--- src/rtl/seg7_scan.sv ---
// Seven-segment scan controller: edge-detected refresh ticks, blanking gap,
// frame-synchronous double-buffered value, hex decode and zero blanking.
module seg7_scan #(
  parameter int N_DIGITS     = 8,
  parameter int BLANK_CYCLES = 4
) (
  input  logic                    CLK_100MHz,
  input  logic                    RST,
  input  logic                    i_ce,
  input  logic                    i_led_clk,
  input  logic [4*N_DIGITS-1:0]   i_value,
  input  logic [N_DIGITS-1:0]     i_dp,
  input  logic                    i_lz_en,
  input  logic                    i_load,
  output logic [N_DIGITS-1:0]     o_an,
  output logic [6:0]              o_seg,
  output logic                    o_dp,
  output logic                    o_pending,
  output logic                    o_frame_done
);

  localparam int IW = (N_DIGITS > 1) ? $clog2(N_DIGITS) : 1;
  localparam int BW = (BLANK_CYCLES > 1) ? $clog2(BLANK_CYCLES) : 1;
  localparam int VW = 4 * N_DIGITS;

  localparam logic [1:0] IDLE  = 2'd0;
  localparam logic [1:0] BLANK = 2'd1;
  localparam logic [1:0] SHOW  = 2'd2;

  localparam logic [IW-1:0] I_LAST = IW'(N_DIGITS - 1);
  localparam logic [BW-1:0] B_LAST = BW'(BLANK_CYCLES - 1);

  logic            led_q;
  logic [1:0]      state_q, state_d;
  logic [IW-1:0]   idx_q, idx_d;
  logic [BW-1:0]   bcnt_q, bcnt_d;
  logic [VW-1:0]   stg_val_q, stg_val_d;
  logic [N_DIGITS-1:0] stg_dp_q, stg_dp_d;
  logic            stg_lz_q, stg_lz_d;
  logic            pend_q, pend_d;
  logic [VW-1:0]   dsp_val_q, dsp_val_d;
  logic [N_DIGITS-1:0] dsp_dp_q, dsp_dp_d;
  logic [N_DIGITS-1:0] mask_q, mask_d;
  logic [N_DIGITS-1:0] an_q, an_d;
  logic [6:0]      seg_q, seg_d;
  logic            dp_q, dp_d;
  logic            fd_q, fd_d;

  logic            tick;
  logic            wrap;
  logic            dsp_load;
  logic            lz_src;
  logic [3:0]      nib;

  function automatic logic [6:0] hex7(input logic [3:0] n);
    logic [6:0] s;
    case (n)
      4'h0:    s = 7'h40;
      4'h1:    s = 7'h79;
      4'h2:    s = 7'h24;
      4'h3:    s = 7'h30;
      4'h4:    s = 7'h19;
      4'h5:    s = 7'h12;
      4'h6:    s = 7'h02;
      4'h7:    s = 7'h78;
      4'h8:    s = 7'h00;
      4'h9:    s = 7'h10;
      4'hA:    s = 7'h08;
      4'hB:    s = 7'h03;
      4'hC:    s = 7'h46;
      4'hD:    s = 7'h21;
      4'hE:    s = 7'h06;
      default: s = 7'h0E;
    endcase
    return s;
  endfunction

  // Walk from the top digit down; a digit blanks while everything above it is zero.
  function automatic logic [N_DIGITS-1:0] lz_mask(
    input logic [VW-1:0] v,
    input logic          en
  );
    logic [N_DIGITS-1:0] m;
    logic z;
    m = '0;
    z = 1'b1;
    for (int k = N_DIGITS - 1; k > 0; k--) begin
      z = z & (v[4*k +: 4] == 4'h0);
      m[k] = en & z;
    end
    return m;
  endfunction

  assign tick = i_ce & (i_led_clk ^ led_q);

  always_comb begin
    state_d = state_q;
    idx_d   = idx_q;
    bcnt_d  = bcnt_q;
    wrap    = 1'b0;
    if (i_ce) begin
      unique case (state_q)
        IDLE: begin
          if (tick) begin
            state_d = BLANK;
            idx_d   = '0;
            bcnt_d  = '0;
          end
        end
        BLANK: begin
          if (bcnt_q == B_LAST) begin
            state_d = SHOW;
            bcnt_d  = '0;
          end else begin
            bcnt_d = bcnt_q + 1'b1;
          end
        end
        SHOW: begin
          if (tick) begin
            state_d = BLANK;
            bcnt_d  = '0;
            if (idx_q == I_LAST) begin
              idx_d = '0;
              wrap  = 1'b1;
            end else begin
              idx_d = idx_q + 1'b1;
            end
          end
        end
        default: state_d = IDLE;
      endcase
    end
  end

  always_comb begin
    stg_val_d = stg_val_q;
    stg_dp_d  = stg_dp_q;
    stg_lz_d  = stg_lz_q;
    pend_d    = pend_q;
    dsp_val_d = dsp_val_q;
    dsp_dp_d  = dsp_dp_q;
    mask_d    = mask_q;
    dsp_load  = 1'b0;
    lz_src    = 1'b0;
    if (wrap && i_load) begin
      dsp_val_d = i_value;
      dsp_dp_d  = i_dp;
      lz_src    = i_lz_en;
      dsp_load  = 1'b1;
      pend_d    = 1'b0;
    end else begin
      if (wrap && pend_q) begin
        dsp_val_d = stg_val_q;
        dsp_dp_d  = stg_dp_q;
        lz_src    = stg_lz_q;
        dsp_load  = 1'b1;
        pend_d    = 1'b0;
      end
      if (i_load) begin
        stg_val_d = i_value;
        stg_dp_d  = i_dp;
        stg_lz_d  = i_lz_en;
        pend_d    = 1'b1;
      end
    end
    if (dsp_load) begin
      mask_d = lz_mask(dsp_val_d, lz_src);
    end
  end

  // Outputs are decoded from next-state values so they register in step with the FSM.
  always_comb begin
    an_d  = '1;
    seg_d = 7'h7F;
    dp_d  = 1'b1;
    fd_d  = wrap;
    nib   = dsp_val_d[{idx_d, 2'b00} +: 4];
    if (state_d == SHOW) begin
      an_d[idx_d] = 1'b0;
      seg_d       = mask_d[idx_d] ? 7'h7F : hex7(nib);
      dp_d        = ~dsp_dp_d[idx_d];
    end
  end

  always_ff @(posedge CLK_100MHz) begin
    if (RST) begin
      led_q     <= 1'b0;
      state_q   <= IDLE;
      idx_q     <= '0;
      bcnt_q    <= '0;
      stg_val_q <= '0;
      stg_dp_q  <= '0;
      stg_lz_q  <= 1'b0;
      pend_q    <= 1'b0;
      dsp_val_q <= '0;
      dsp_dp_q  <= '0;
      mask_q    <= '0;
      an_q      <= '1;
      seg_q     <= 7'h7F;
      dp_q      <= 1'b1;
      fd_q      <= 1'b0;
    end else begin
      led_q     <= i_led_clk;
      state_q   <= state_d;
      idx_q     <= idx_d;
      bcnt_q    <= bcnt_d;
      stg_val_q <= stg_val_d;
      stg_dp_q  <= stg_dp_d;
      stg_lz_q  <= stg_lz_d;
      pend_q    <= pend_d;
      dsp_val_q <= dsp_val_d;
      dsp_dp_q  <= dsp_dp_d;
      mask_q    <= mask_d;
      an_q      <= an_d;
      seg_q     <= seg_d;
      dp_q      <= dp_d;
      fd_q      <= fd_d;
    end
  end

  assign o_an         = an_q;
  assign o_seg        = seg_q;
  assign o_dp         = dp_q;
  assign o_pending    = pend_q;
  assign o_frame_done = fd_q;

endmodule

--- config.mk ---
export PLATFORM = ihp-sg13g2
export DESIGN_NAME = seg7_scan
export DESIGN_NICKNAME = d
export VERILOG_FILES = /design/src/rtl/seg7_scan.sv
export SDC_FILE = /design/constraint.sdc
export NUM_CORES = 1
export LEC_CHECK = 0
export ABC_AREA = 1
export BUFFER_PORTS_ARGS = -buffer_cell sg13g2_buf_1
export CAP_MARGIN = 20
export CORE_ASPECT_RATIO = 0.75
export CORE_MARGIN = 22
export CORE_UTILIZATION = 49
export CTS_BUF_LIST = sg13g2_buf_8
export DETAILED_ROUTE_END_ITERATION = 6
export PLACE_DENSITY_LB_ADDON = 0.08
export SLEW_MARGIN = 10
export SYNTH_ARGS = -nofsm -noshare
export SYNTH_HDL_FRONTEND = slang
export SYNTH_SLANG_ARGS = --single-unit
--- constraint.sdc ---
create_clock -name CLK_100MHz -period 2.8 [get_ports CLK_100MHz]
set_clock_uncertainty 0.15 [all_clocks]
set_input_delay 0.56 -clock CLK_100MHz [delete_from_list [all_inputs] [get_ports CLK_100MHz]]
set_output_delay 0.56 -clock CLK_100MHz [all_outputs]
set_load 0.05 [all_outputs]
==> results of run 1 <==
## registers in the layout (all words and copies together) (netlist names)
signal	flops
bcnt_q	2
dsp_dp_q	8
dsp_val_q	32
idx_q	3
led_q	1
mask_q	8
o_an	8
o_dp	1
o_frame_done	1
o_pending	1
o_seg	7
state_q	2
stg_dp_q	8
stg_lz_q	1
stg_val_q	32
## final cells by class
class,count,area [sq um]
Clock buffer,49,1156
Clock inverter,13,70.76
Fill cell,1215,8647
Inverter,81,459.0
Multi-Input combinational cell,509,4405
Sequential cell,115,5634
Tie cell,115,834.6
Timing Repair Buffer,138,1063
## power by group
group / internal [mW] / total (mW) / switching [mW]
Sequential: 2.24 / 2.26 / 0.0144
Combinational: 0.0376 / 0.124 / 0.0866
Clock: 1.29 / 1.88 / 0.594
Total: 3.57 / 4.27 / 0.695
## stage by stage
| stage | cell area [sq um] | power, mW | hold slack [ns] | utilization (%) | worst slack [ns] |
|---|---|---|---|---|---|
| 6_report | 13620 | 4.265 | 0.1285 | 61.17 | 0.2146 |
| 5_1_grt | 13620 | 4.388 | 0.1553 | 61.17 | 0.07066 |
| 4_1_cts | 13620 | 4.273 | 0.1332 | 61.17 | 0.2783 |
| 3_5_place_dp | 12400 | 2.394 | 0.1262 | 55.66 | -0.03528 |
| 3_3_place_gp | 12400 | 2.390 | 0.1239 | 55.66 | 0.01611 |
| 2_1_floorplan | 11900 | 2.342 | 0.1089 | - | 0.4090 |
## worst register-to-register path: cells and delay by family (launching register included)
kind | cells | stage delay (ns)
buffers and inverters | 3 | 0.38
AO/OA/AOI/OAI | 1 | 0.12
flip-flops | 1 | 0.17
AND/OR/NAND/NOR | 15 | 1.46
## worst max-delay path by stage
stage | from | to | slack [ns] | cells after the start
6_report | i_ce | o_seg[6] | 0.21 | 19
5_1_grt | i_ce | o_seg[6] | 0.07 | 19
4_1_cts | i_ce | o_seg[6] | 0.28 | 19
3_5_place_dp | i_ce | o_seg[6] | -0.04 | 19
3_3_place_gp | i_led_clk | o_seg[6] | 0.02 | 19
2_1_floorplan | i_led_clk | o_seg[3] | 0.41 | 19
## kinds of logic after synthesis
logic type	Yosys count	synth area share, %
xor gates and xnor gates	3	0.3933
other	1	0.06554
DFF	115	50.88
AOI/OAI and AO/OA	169	14.19
and+or+nand+nor	337	25.20
buffers and inverters	123	9.275
## routing by layer
layer   wire length, um  share of wire, %
Metal5               31              0.14
Metal4              284               1.3
Metal2            11650                52
Metal3            10420                47
## layout by cell type (no fill, tap or decap)
master and count:
dfrbpq_1 115, nor3_1 6, and3_1 2, nand4_1 3, nor2_2 13, buf_8 50, inv_8 1, nor2b_2 5
xor2_1 1, nand2b_2 1, nand2_2 12, and2_1 9, nand2b_1 15, inv_4 1, nor3_2 2, o21ai_1 80
nor2b_1 11, tiehi 115, buf_1 124, nor2_1 75, nand3_1 47, a221oi_1 1, nand2_1 133, a21oi_1 73
a21o_1 3, inv_1 92, xnor2_1 2, buf_2 9, buf_4 4, and4_1 2, nand3b_1 1, a22oi_1 12
==> key figures, run 1 <==
Outcome
  • Outcome: complete, but fails checks
  • Failing checks: fanout limit

Layout
  • NumNets Final: 1,055
  • Synthesis-to-layout area growth: 23.02%
  • Final Non-Filler Cells: 1,020
  • Share of cells above drive strength 1: 9.608%
  • ANT cells: 0

Clock tree
  • Worst skew pair latency: 0.30 ns
  • Hold_buf cts: 0
  • H-tree depth: 5
  • CTS buffer count: 49
  • Clock transition at path regs: 0.02 ns
  • Clk buf depth: 3
  • CTS tree: built
  • Num Clock Sinks: 115
  • Root Driver: buf_8
  • Number of gates resized after CTS: 0
  • Post-CTS Setup Bufs: 0

Global route
  • Initial antenna violation count: 0
  • First-pass GRT wire length: 36,140 um
  • Vias in the first global route: 5,669
  • Overflow after GRT: 0
  • Tot GR Track Use: 8.098%
  • GRT Metal2 Usage: 19.06%
  • GRT busiest layer: Metal2
  • Pin count of the biggest net entering global routing: 17
  • GR Util Metal3: 13.87%
  • Metal4 Use GR: 0.01167%

Power
  • Leak Pwr: 615.6 nW
  • PwrDens: 313.1 nW/um^2
  • Worst VDD drop: 0.007453 V

Critical path
  • Slowest cell on the critical path: nor2b_1
  • Worst-case reg-to-reg path depth: 19
  • CP most frequent cell: nand2_1
  • CP startpoint kind: input port
  • CP max FO: 8
  • Critical-path cell list: buf_1, nand2_2, nor3_2, nand2_2, nor2b_1, buf_2, buf_1, nand2_1, nand3_1, o21ai_1, nand2_1, nor2_2, nor2b_2, nand2_1, nand2_1, nand2_1, nand2_1, nor2_2, nand3_1
  • Setup CP Type: input port to flip-flop
  • Reg2Reg Capture Point: o_seg[6]
  • Worst Path Arrival: 2.58 ns
  • Cell family with most CP delay: simple AND/OR/NAND/NOR gates
  • Bufs and invs on worst path: 3
  • R2r setup slk: 0.36 ns
  • Setup crit end kind: flip-flop
  • Worst EP required: 2.79 ns
  • Worst r2r src: state_q[0]
  • Slowest stage delay, CP: 0.22 ns

Place
  • Placed Instances: 958
  • GPL Wtd Cong: 0.5049
  • Final HPWL DP: 17,890 um
  • Port bufs: 63

Drt
  • Avg Vias per Cell: 5.275
  • Wire per inst: 21.95 um
  • ANT nets after route: 0
  • DR pass1 iterations: 4
  • Vias: 5,380
  • DR DRC count: 0
  • DRT Wirelength: 22,390 um
  • DRT iter0 DRCs: 297

STA
  • Final setup fails: 0
  • Max-fanout violation count: 1
  • Final period utilization: 92.34%
  • Max_slew headroom: 83.57%
  • Final critical-path required period: 2.585 ns
  • Fmax: 386.8 MHz
  • Max-slew violation count: 0
  • Fin. Hold Viols: 0
  • Worst Max-Slew Pin Slew: 0.4119 ns
  • RSZ-0062 raised after global routing: no
  • Final setup TNS: 0 ns

Logic synthesis
  • Most common cell in the netlist: nand2_1
  • Area leader, netlist: dfrbpq_1
  • Mapped Cells: 748
  • Seq/Total Area, Yosys: 50.88%
  • Synth cell types: 33
  • Cell Area, Synth: 11,070 sq um
  • Synth Area per Inst: 14.80 sq um
  • Warnings, synthesis: 1
  • Most used DFF post-synth: dfrbpq_1
  • Post-synth top cells: nand2_1 (133), dfrbpq_1 (115), o21ai_1 (80)
  • #FFs+latches synth: 115
  • Area share of the largest cell type after synthesis: 50.88%
  • Synth area leaders: dfrbpq_1 (51%), nand2_1 (8.7%), o21ai_1 (6.6%)

Floorplanning
  • Die H: 174.2 um
  • Starting density of the core: 49.72%
  • DIE WIDTH: 217.6 um
  • # rows: 34
  • Placeable Area: 22,270 sq um
  • Tap cells: 0
  • # IOs: 64
  • Die area: 37,900 sq um

Worst hold path
  • Min-Delay Path Class: flip-flop to flip-flop
  • Worst Hold Path EP: mask_q[0]
  • Hold Path Origin: mask_q[0]
  • Hold path depth: 2

Flow run
  • Max-cap violations: 0
Note: power is estimated with default switching activity, not from simulation.
==> run 2: changes to the inputs <==
- CTS_BUF_LIST: sg13g2_buf_8 -> sg13g2_buf_4
==> run 2 against run 1 <==
Effect of this change:
- the flow still finishes with violations (fanout limit)
- worst setup slack better by 0.087 ns
- register-to-register slack is essentially flat
- sequential cell count unchanged
- sequential power about the same
- via count is 0.72% lower
- worst hold slack better by 0.0030 ns
- count of clock-buffer cells in the layout unchanged
- design area is 3.3% lower
- largest power group unchanged
- highest routed layer unchanged
==> key figures, run 2 (same netlist as run 1, synthesis figures left out) <==
Outcome
  • Outcome: complete, but fails checks
  • Failing checks: fanout limit

Drt
  • ANT nets after route: 0
  • Wire per inst: 21.76 um
  • Highest metal used: Metal5
  • DRT Metal2 WL: 11,280 um
  • DRT Wirelength: 22,190 um
  • DRT iter0 DRCs: 238
  • Vias: 5,341
  • Metal4 WL: 503 um
  • Avg Vias per Cell: 5.236
  • DR DRC count: 0
  • Routed wl Metal3: 10,400 um
  • DR pass1 iterations: 4

Worst hold path
  • Min-Delay Path Class: flip-flop to flip-flop
  • Hold path depth: 2
  • Hold Path Origin: mask_q[0]
  • Worst Hold Path EP: mask_q[0]

Clock tree
  • Hold_buf cts: 0
  • Worst skew pair latency: 0.37 ns
  • Root Driver: buf_4
  • H-tree depth: 5
  • Clk buf depth: 3
  • CTS buffer count: 49
  • CTS tree: built
  • Clock transition at path regs: 0.03 ns
  • Post-CTS Setup Bufs: 0
  • Num Clock Sinks: 115
  • Number of gates resized after CTS: 0

Layout
  • NumNets Final: 1,055
  • Largest registers: dsp_val_q: 32 flops, stg_val_q: 32 flops
  • Fillers: 1,256
  • Synthesis-to-layout area growth: 19.01%
  • Most common cell after layout, fill and taps aside: nand2_1
  • ANT cells: 0
  • Commonest non-fill, non-tap cells in the layout: nand2_1 (133), buf_1 (124), dfrbpq_1 (115), tiehi (115), inv_1 (92)
  • Share of cells above drive strength 1: 9.608%

Flow run
  • Max-cap violations: 0

Critical path
  • Worst r2r src: state_q[0]
  • Setup CP Type: input port to flip-flop
  • CP max FO: 8
  • CP startpoint kind: input port
  • Reg2Reg Capture Point: o_seg[6]
  • Worst-case reg-to-reg path depth: 19
  • Worst Path Arrival: 2.57 ns
  • Setup crit end kind: flip-flop
  • Crit path launch: i_ce
  • R2r setup slk: 0.36 ns
  • Worst EP required: 2.87 ns

Global route
  • Initial antenna violation count: 0
  • First-pass GRT wire length: 35,830 um
  • Pin count of the biggest net entering global routing: 17
  • Vias in the first global route: 5,636
  • Overflow after GRT: 0
  • Tot GR Track Use: 7.981%

STA
  • Final setup fails: 0
  • Max-slew violation count: 0
  • WHS: 0.1315 ns
  • Final critical-path required period: 2.499 ns
  • Max-fanout violation count: 1
  • Fin. Hold Viols: 0
  • Worst Max-Slew Pin Slew: 0.3884 ns
  • Post-route setup slack: 0.3011 ns
  • Final period utilization: 89.25%
  • RSZ-0062 raised after global routing: no
  • Max_slew headroom: 84.51%
  • Fmax: 400.2 MHz

Floorplanning
  • # rows: 34
  • Tap cells: 0
  • Starting density of the core: 49.72%
  • Die H: 174.2 um
  • Die area: 37,900 sq um
  • # IOs: 64
  • DIE WIDTH: 217.6 um
  • Placeable Area: 22,270 sq um

Place
  • Final HPWL DP: 17,890 um
  • GPL Wtd Cong: 0.5049
  • Port bufs: 63
  • Worst slack at placement: -0.03528 ns

Power
  • Worst VDD drop: 0.006625 V
  • Leak Pwr: 623.5 nW
  • PwrDens: 265.4 nW/um^2
[run 2: final cells by class]
type	count	area [sq um]	share of cell area [%]
clock inverters	13	70.76	0.5370
flip-flops and latches	115	5634	42.75
tie cells	115	834.6	6.333
multi-input cells	509	4405	33.43
inverters	81	459.0	3.483
repair buffers	138	1063	8.068
clock buffers	49	711.2	5.397
[run 2: worst max path at each step]
stage	endpoint	slack, ns
after floorplan	o_seg[3]	0.41
after global placement	o_seg[6]	0.02
after detailed placement	o_seg[6]	-0.04
after CTS	o_seg[6]	0.36
after global routing	o_seg[6]	0.15
final	o_seg[6]	0.30
[run 2: per-layer routing]
| metal | vias up | track usage (%) |
|---|---|---|
| Metal5 | - | 0 |
| Metal4 | 2 | 0 |
| Metal1 | 2921 | - |
| Metal3 | 81 | 13.76 |
| Metal2 | 2337 | 18.68 |
[run 2: power breakdown]
group	internal (mW)	switching, mW
clock network	0.650	0.473
registers	2.23	0.0145
logic	0.0376	0.0866
total	2.92	0.574
[run 2: worst max-delay path: stages]
cell and delay (ns):
buf_1 0.10, nand2_2 0.08, nor3_2 0.18, nand2_2 0.11, nor2b_1 0.23, buf_2 0.19
buf_1 0.13, nand2_1 0.07, nand3_1 0.05, o21ai_1 0.11, nand2_1 0.08, nor2_2 0.06
nor2b_2 0.10, nand2_1 0.06, nand2_1 0.06, nand2_1 0.04, nand2_1 0.06, nor2_2 0.13
nand3_1 0.16
[run 2: through the flow]
stage / cells / instance area [sq um] / TNS (ns) / util [%] / total power [mW]
global placement: 958 / 12400 / 0 / 55.66 / 2.390
finish: 1020 / 13180 / 0 / 59.17 / 3.498
floorplan: 862 / 11900 / 0 / - / 2.342
CTS: 1020 / 13180 / 0 / 59.17 / 3.502
global route: 1020 / 13180 / 0 / 59.17 / 3.608
detailed placement: 958 / 12400 / -0.04900 / 55.66 / 2.394
==> run 3: changes to the inputs <==
- REMOVE_ABC_BUFFERS: not set -> 1
==> run 3 against run 2 <==
Effect of this change:
- the run still ends with fanout limit unresolved
- clock power barely moved
- routed wire length decreased by 0.15%
- global-route usage is essentially flat
- critical path depth unchanged
- final cell count is 0.20% higher
- worst setup slack improved by 0.031 ns
- sequential power is essentially flat
- sequential share of layout area barely moved
- sequential cell count did not move
- non-clock buffer count grew 2
==> key figures, run 3 (same netlist as run 1, synthesis figures left out) <==
STA
  • Max-fanout violation count: 1
  • Worst Max-Slew Pin Slew: 0.2956 ns
  • Fmax: 405.3 MHz
  • RSZ-0062 raised after global routing: no
  • Final period utilization: 88.13%
  • Final critical-path required period: 2.468 ns
  • Final setup fails: 0
  • Max_slew headroom: 88.21%
  • Post-route setup slack: 0.3325 ns
  • WHS: 0.1367 ns
  • Max-slew violation count: 0
  • Fin. Hold Viols: 0

Drt
  • DR pass1 iterations: 4
  • Metal4 WL: 508 um
  • DRT iter0 DRCs: 231
  • ANT nets after route: 0
  • Vias: 5,373
  • DRT Wirelength: 22,160 um
  • DRT Metal2 WL: 11,150 um
  • Wire per inst: 21.68 um
  • DR DRC count: 0
  • Avg Vias per Cell: 5.257
  • Routed wl Metal3: 10,430 um

Floorplanning
  • Tap cells: 0
  • Die area: 37,900 sq um
  • Starting density of the core: 49.72%
  • Placeable Area: 22,270 sq um
  • DIE WIDTH: 217.6 um
  • Die H: 174.2 um
  • # IOs: 64
  • # rows: 34

Layout
  • Largest registers: dsp_val_q: 32 flops, stg_val_q: 32 flops
  • Synthesis-to-layout area growth: 19.06%
  • ANT cells: 0
  • Fillers: 1,290
  • Share of cells above drive strength 1: 9.393%
  • NumNets Final: 1,057
  • Most common cell after layout, fill and taps aside: nand2_1
  • Commonest non-fill, non-tap cells in the layout: nand2_1 (133), buf_1 (128), dfrbpq_1 (115), tiehi (115), inv_1 (92)

Global route
  • Initial antenna violation count: 0
  • Tot GR Track Use: 8.007%
  • Vias in the first global route: 5,680
  • Pin count of the biggest net entering global routing: 17
  • First-pass GRT wire length: 35,590 um
  • Overflow after GRT: 0

Clock tree
  • Worst skew pair latency: 0.38 ns
  • Root Driver: buf_4
  • Post-CTS Setup Bufs: 0
  • H-tree depth: 5
  • CTS buffer count: 49
  • Clk buf depth: 3
  • Num Clock Sinks: 115
  • Hold_buf cts: 0
  • CTS tree: built
  • Clock transition at path regs: 0.03 ns
  • Number of gates resized after CTS: 0

Critical path
  • Worst Path Arrival: 2.55 ns
  • Worst EP required: 2.89 ns
  • Setup CP Type: input port to flip-flop
  • Worst-case reg-to-reg path depth: 18
  • CP max FO: 8
  • Critical-path cell list: buf_1, xnor2_1, nor3_2, nand3_1, buf_4, buf_1, nand2_1, nand3_1, o21ai_1, nand2b_1, nand2b_1, nor2_2, nand2_2, nand2_2, nand2_2, nand2_1, nor2_1, nor2_1, nand3_1
  • Slowest stage delay, CP: 0.23 ns
  • CP startpoint kind: input port
  • Slowest cell on the critical path: nor3_2
  • Setup crit end kind: flip-flop

Worst hold path
  • Min-Delay Path Class: flip-flop to flip-flop
  • Hold path depth: 2

Place
  • Port bufs: 63
  • GPL Wtd Cong: 0.5114
  • Final HPWL DP: 17,730 um
  • Worst slack at placement: -0.009406 ns

Power
  • PnR Total Power: 3.495 mW
  • PwrDens: 265.1 nW/um^2
  • Leak Pwr: 613.4 nW
  • Worst VDD drop: 0.005827 V

Outcome
  • Outcome: complete, but fails checks
  • Failing checks: fanout limit

Flow run
  • Max-cap violations: 0
-- run 3: through the flow --
| stage | cell area [sq um] | instances | setup TNS (ns) | util, % |
|---|---|---|---|---|
| after floorplan | 11330 | 820 | -1.039 | - |
| after global placement | 12400 | 960 | 0 | 55.69 |
| after detailed placement | 12400 | 960 | -0.02584 | 55.69 |
| after CTS | 13180 | 1022 | 0 | 59.20 |
| after global routing | 13180 | 1022 | 0 | 59.20 |
| final | 13180 | 1022 | 0 | 59.20 |
-- run 3: worst paths after layout --
check / from / to / slack (ns)
max: i_led_clk / o_seg[3] / 0.33
min: mask_q[0] / mask_q[0] / 0.14
max reg2reg: led_q / o_seg[3] / 0.42
min reg2reg: mask_q[0] / mask_q[0] / 0.14
-- run 3: final cells by class --
type | instances | area, sq um | area share, %
flip-flops and latches | 115 | 5634 | 42.73
multi-input cells | 509 | 4405 | 33.42
repair buffers | 140 | 1069 | 8.106
tie cells | 115 | 834.6 | 6.331
clock buffers | 49 | 711.2 | 5.395
inverters | 81 | 459.0 | 3.482
clock inverters | 13 | 70.76 | 0.5367
-- run 3: worst max-delay path: cells and delay by family --
kind | cells | cell delay, ns
simple gates | 14 | 1.35
buf+inv | 3 | 0.36
xor+xnor | 1 | 0.15
compound gates | 1 | 0.12
-- run 3: per-layer routing --
metal | GRT usage, % | up-vias | part of all wire [%]
Metal1 | - | 2930 | -
Metal2 | 18.92 | 2365 | 50
Metal3 | 13.66 | 73 | 47
Metal4 | 0 | 5 | 2.3
Metal5 | 0 | - | 0.27
-- run 3: report_power, final --
group | total, mW | switching [mW] | internal, mW
Sequential | 2.25 | 0.0144 | 2.24
Clock | 1.12 | 0.470 | 0.650
Combinational | 0.124 | 0.0871 | 0.0372
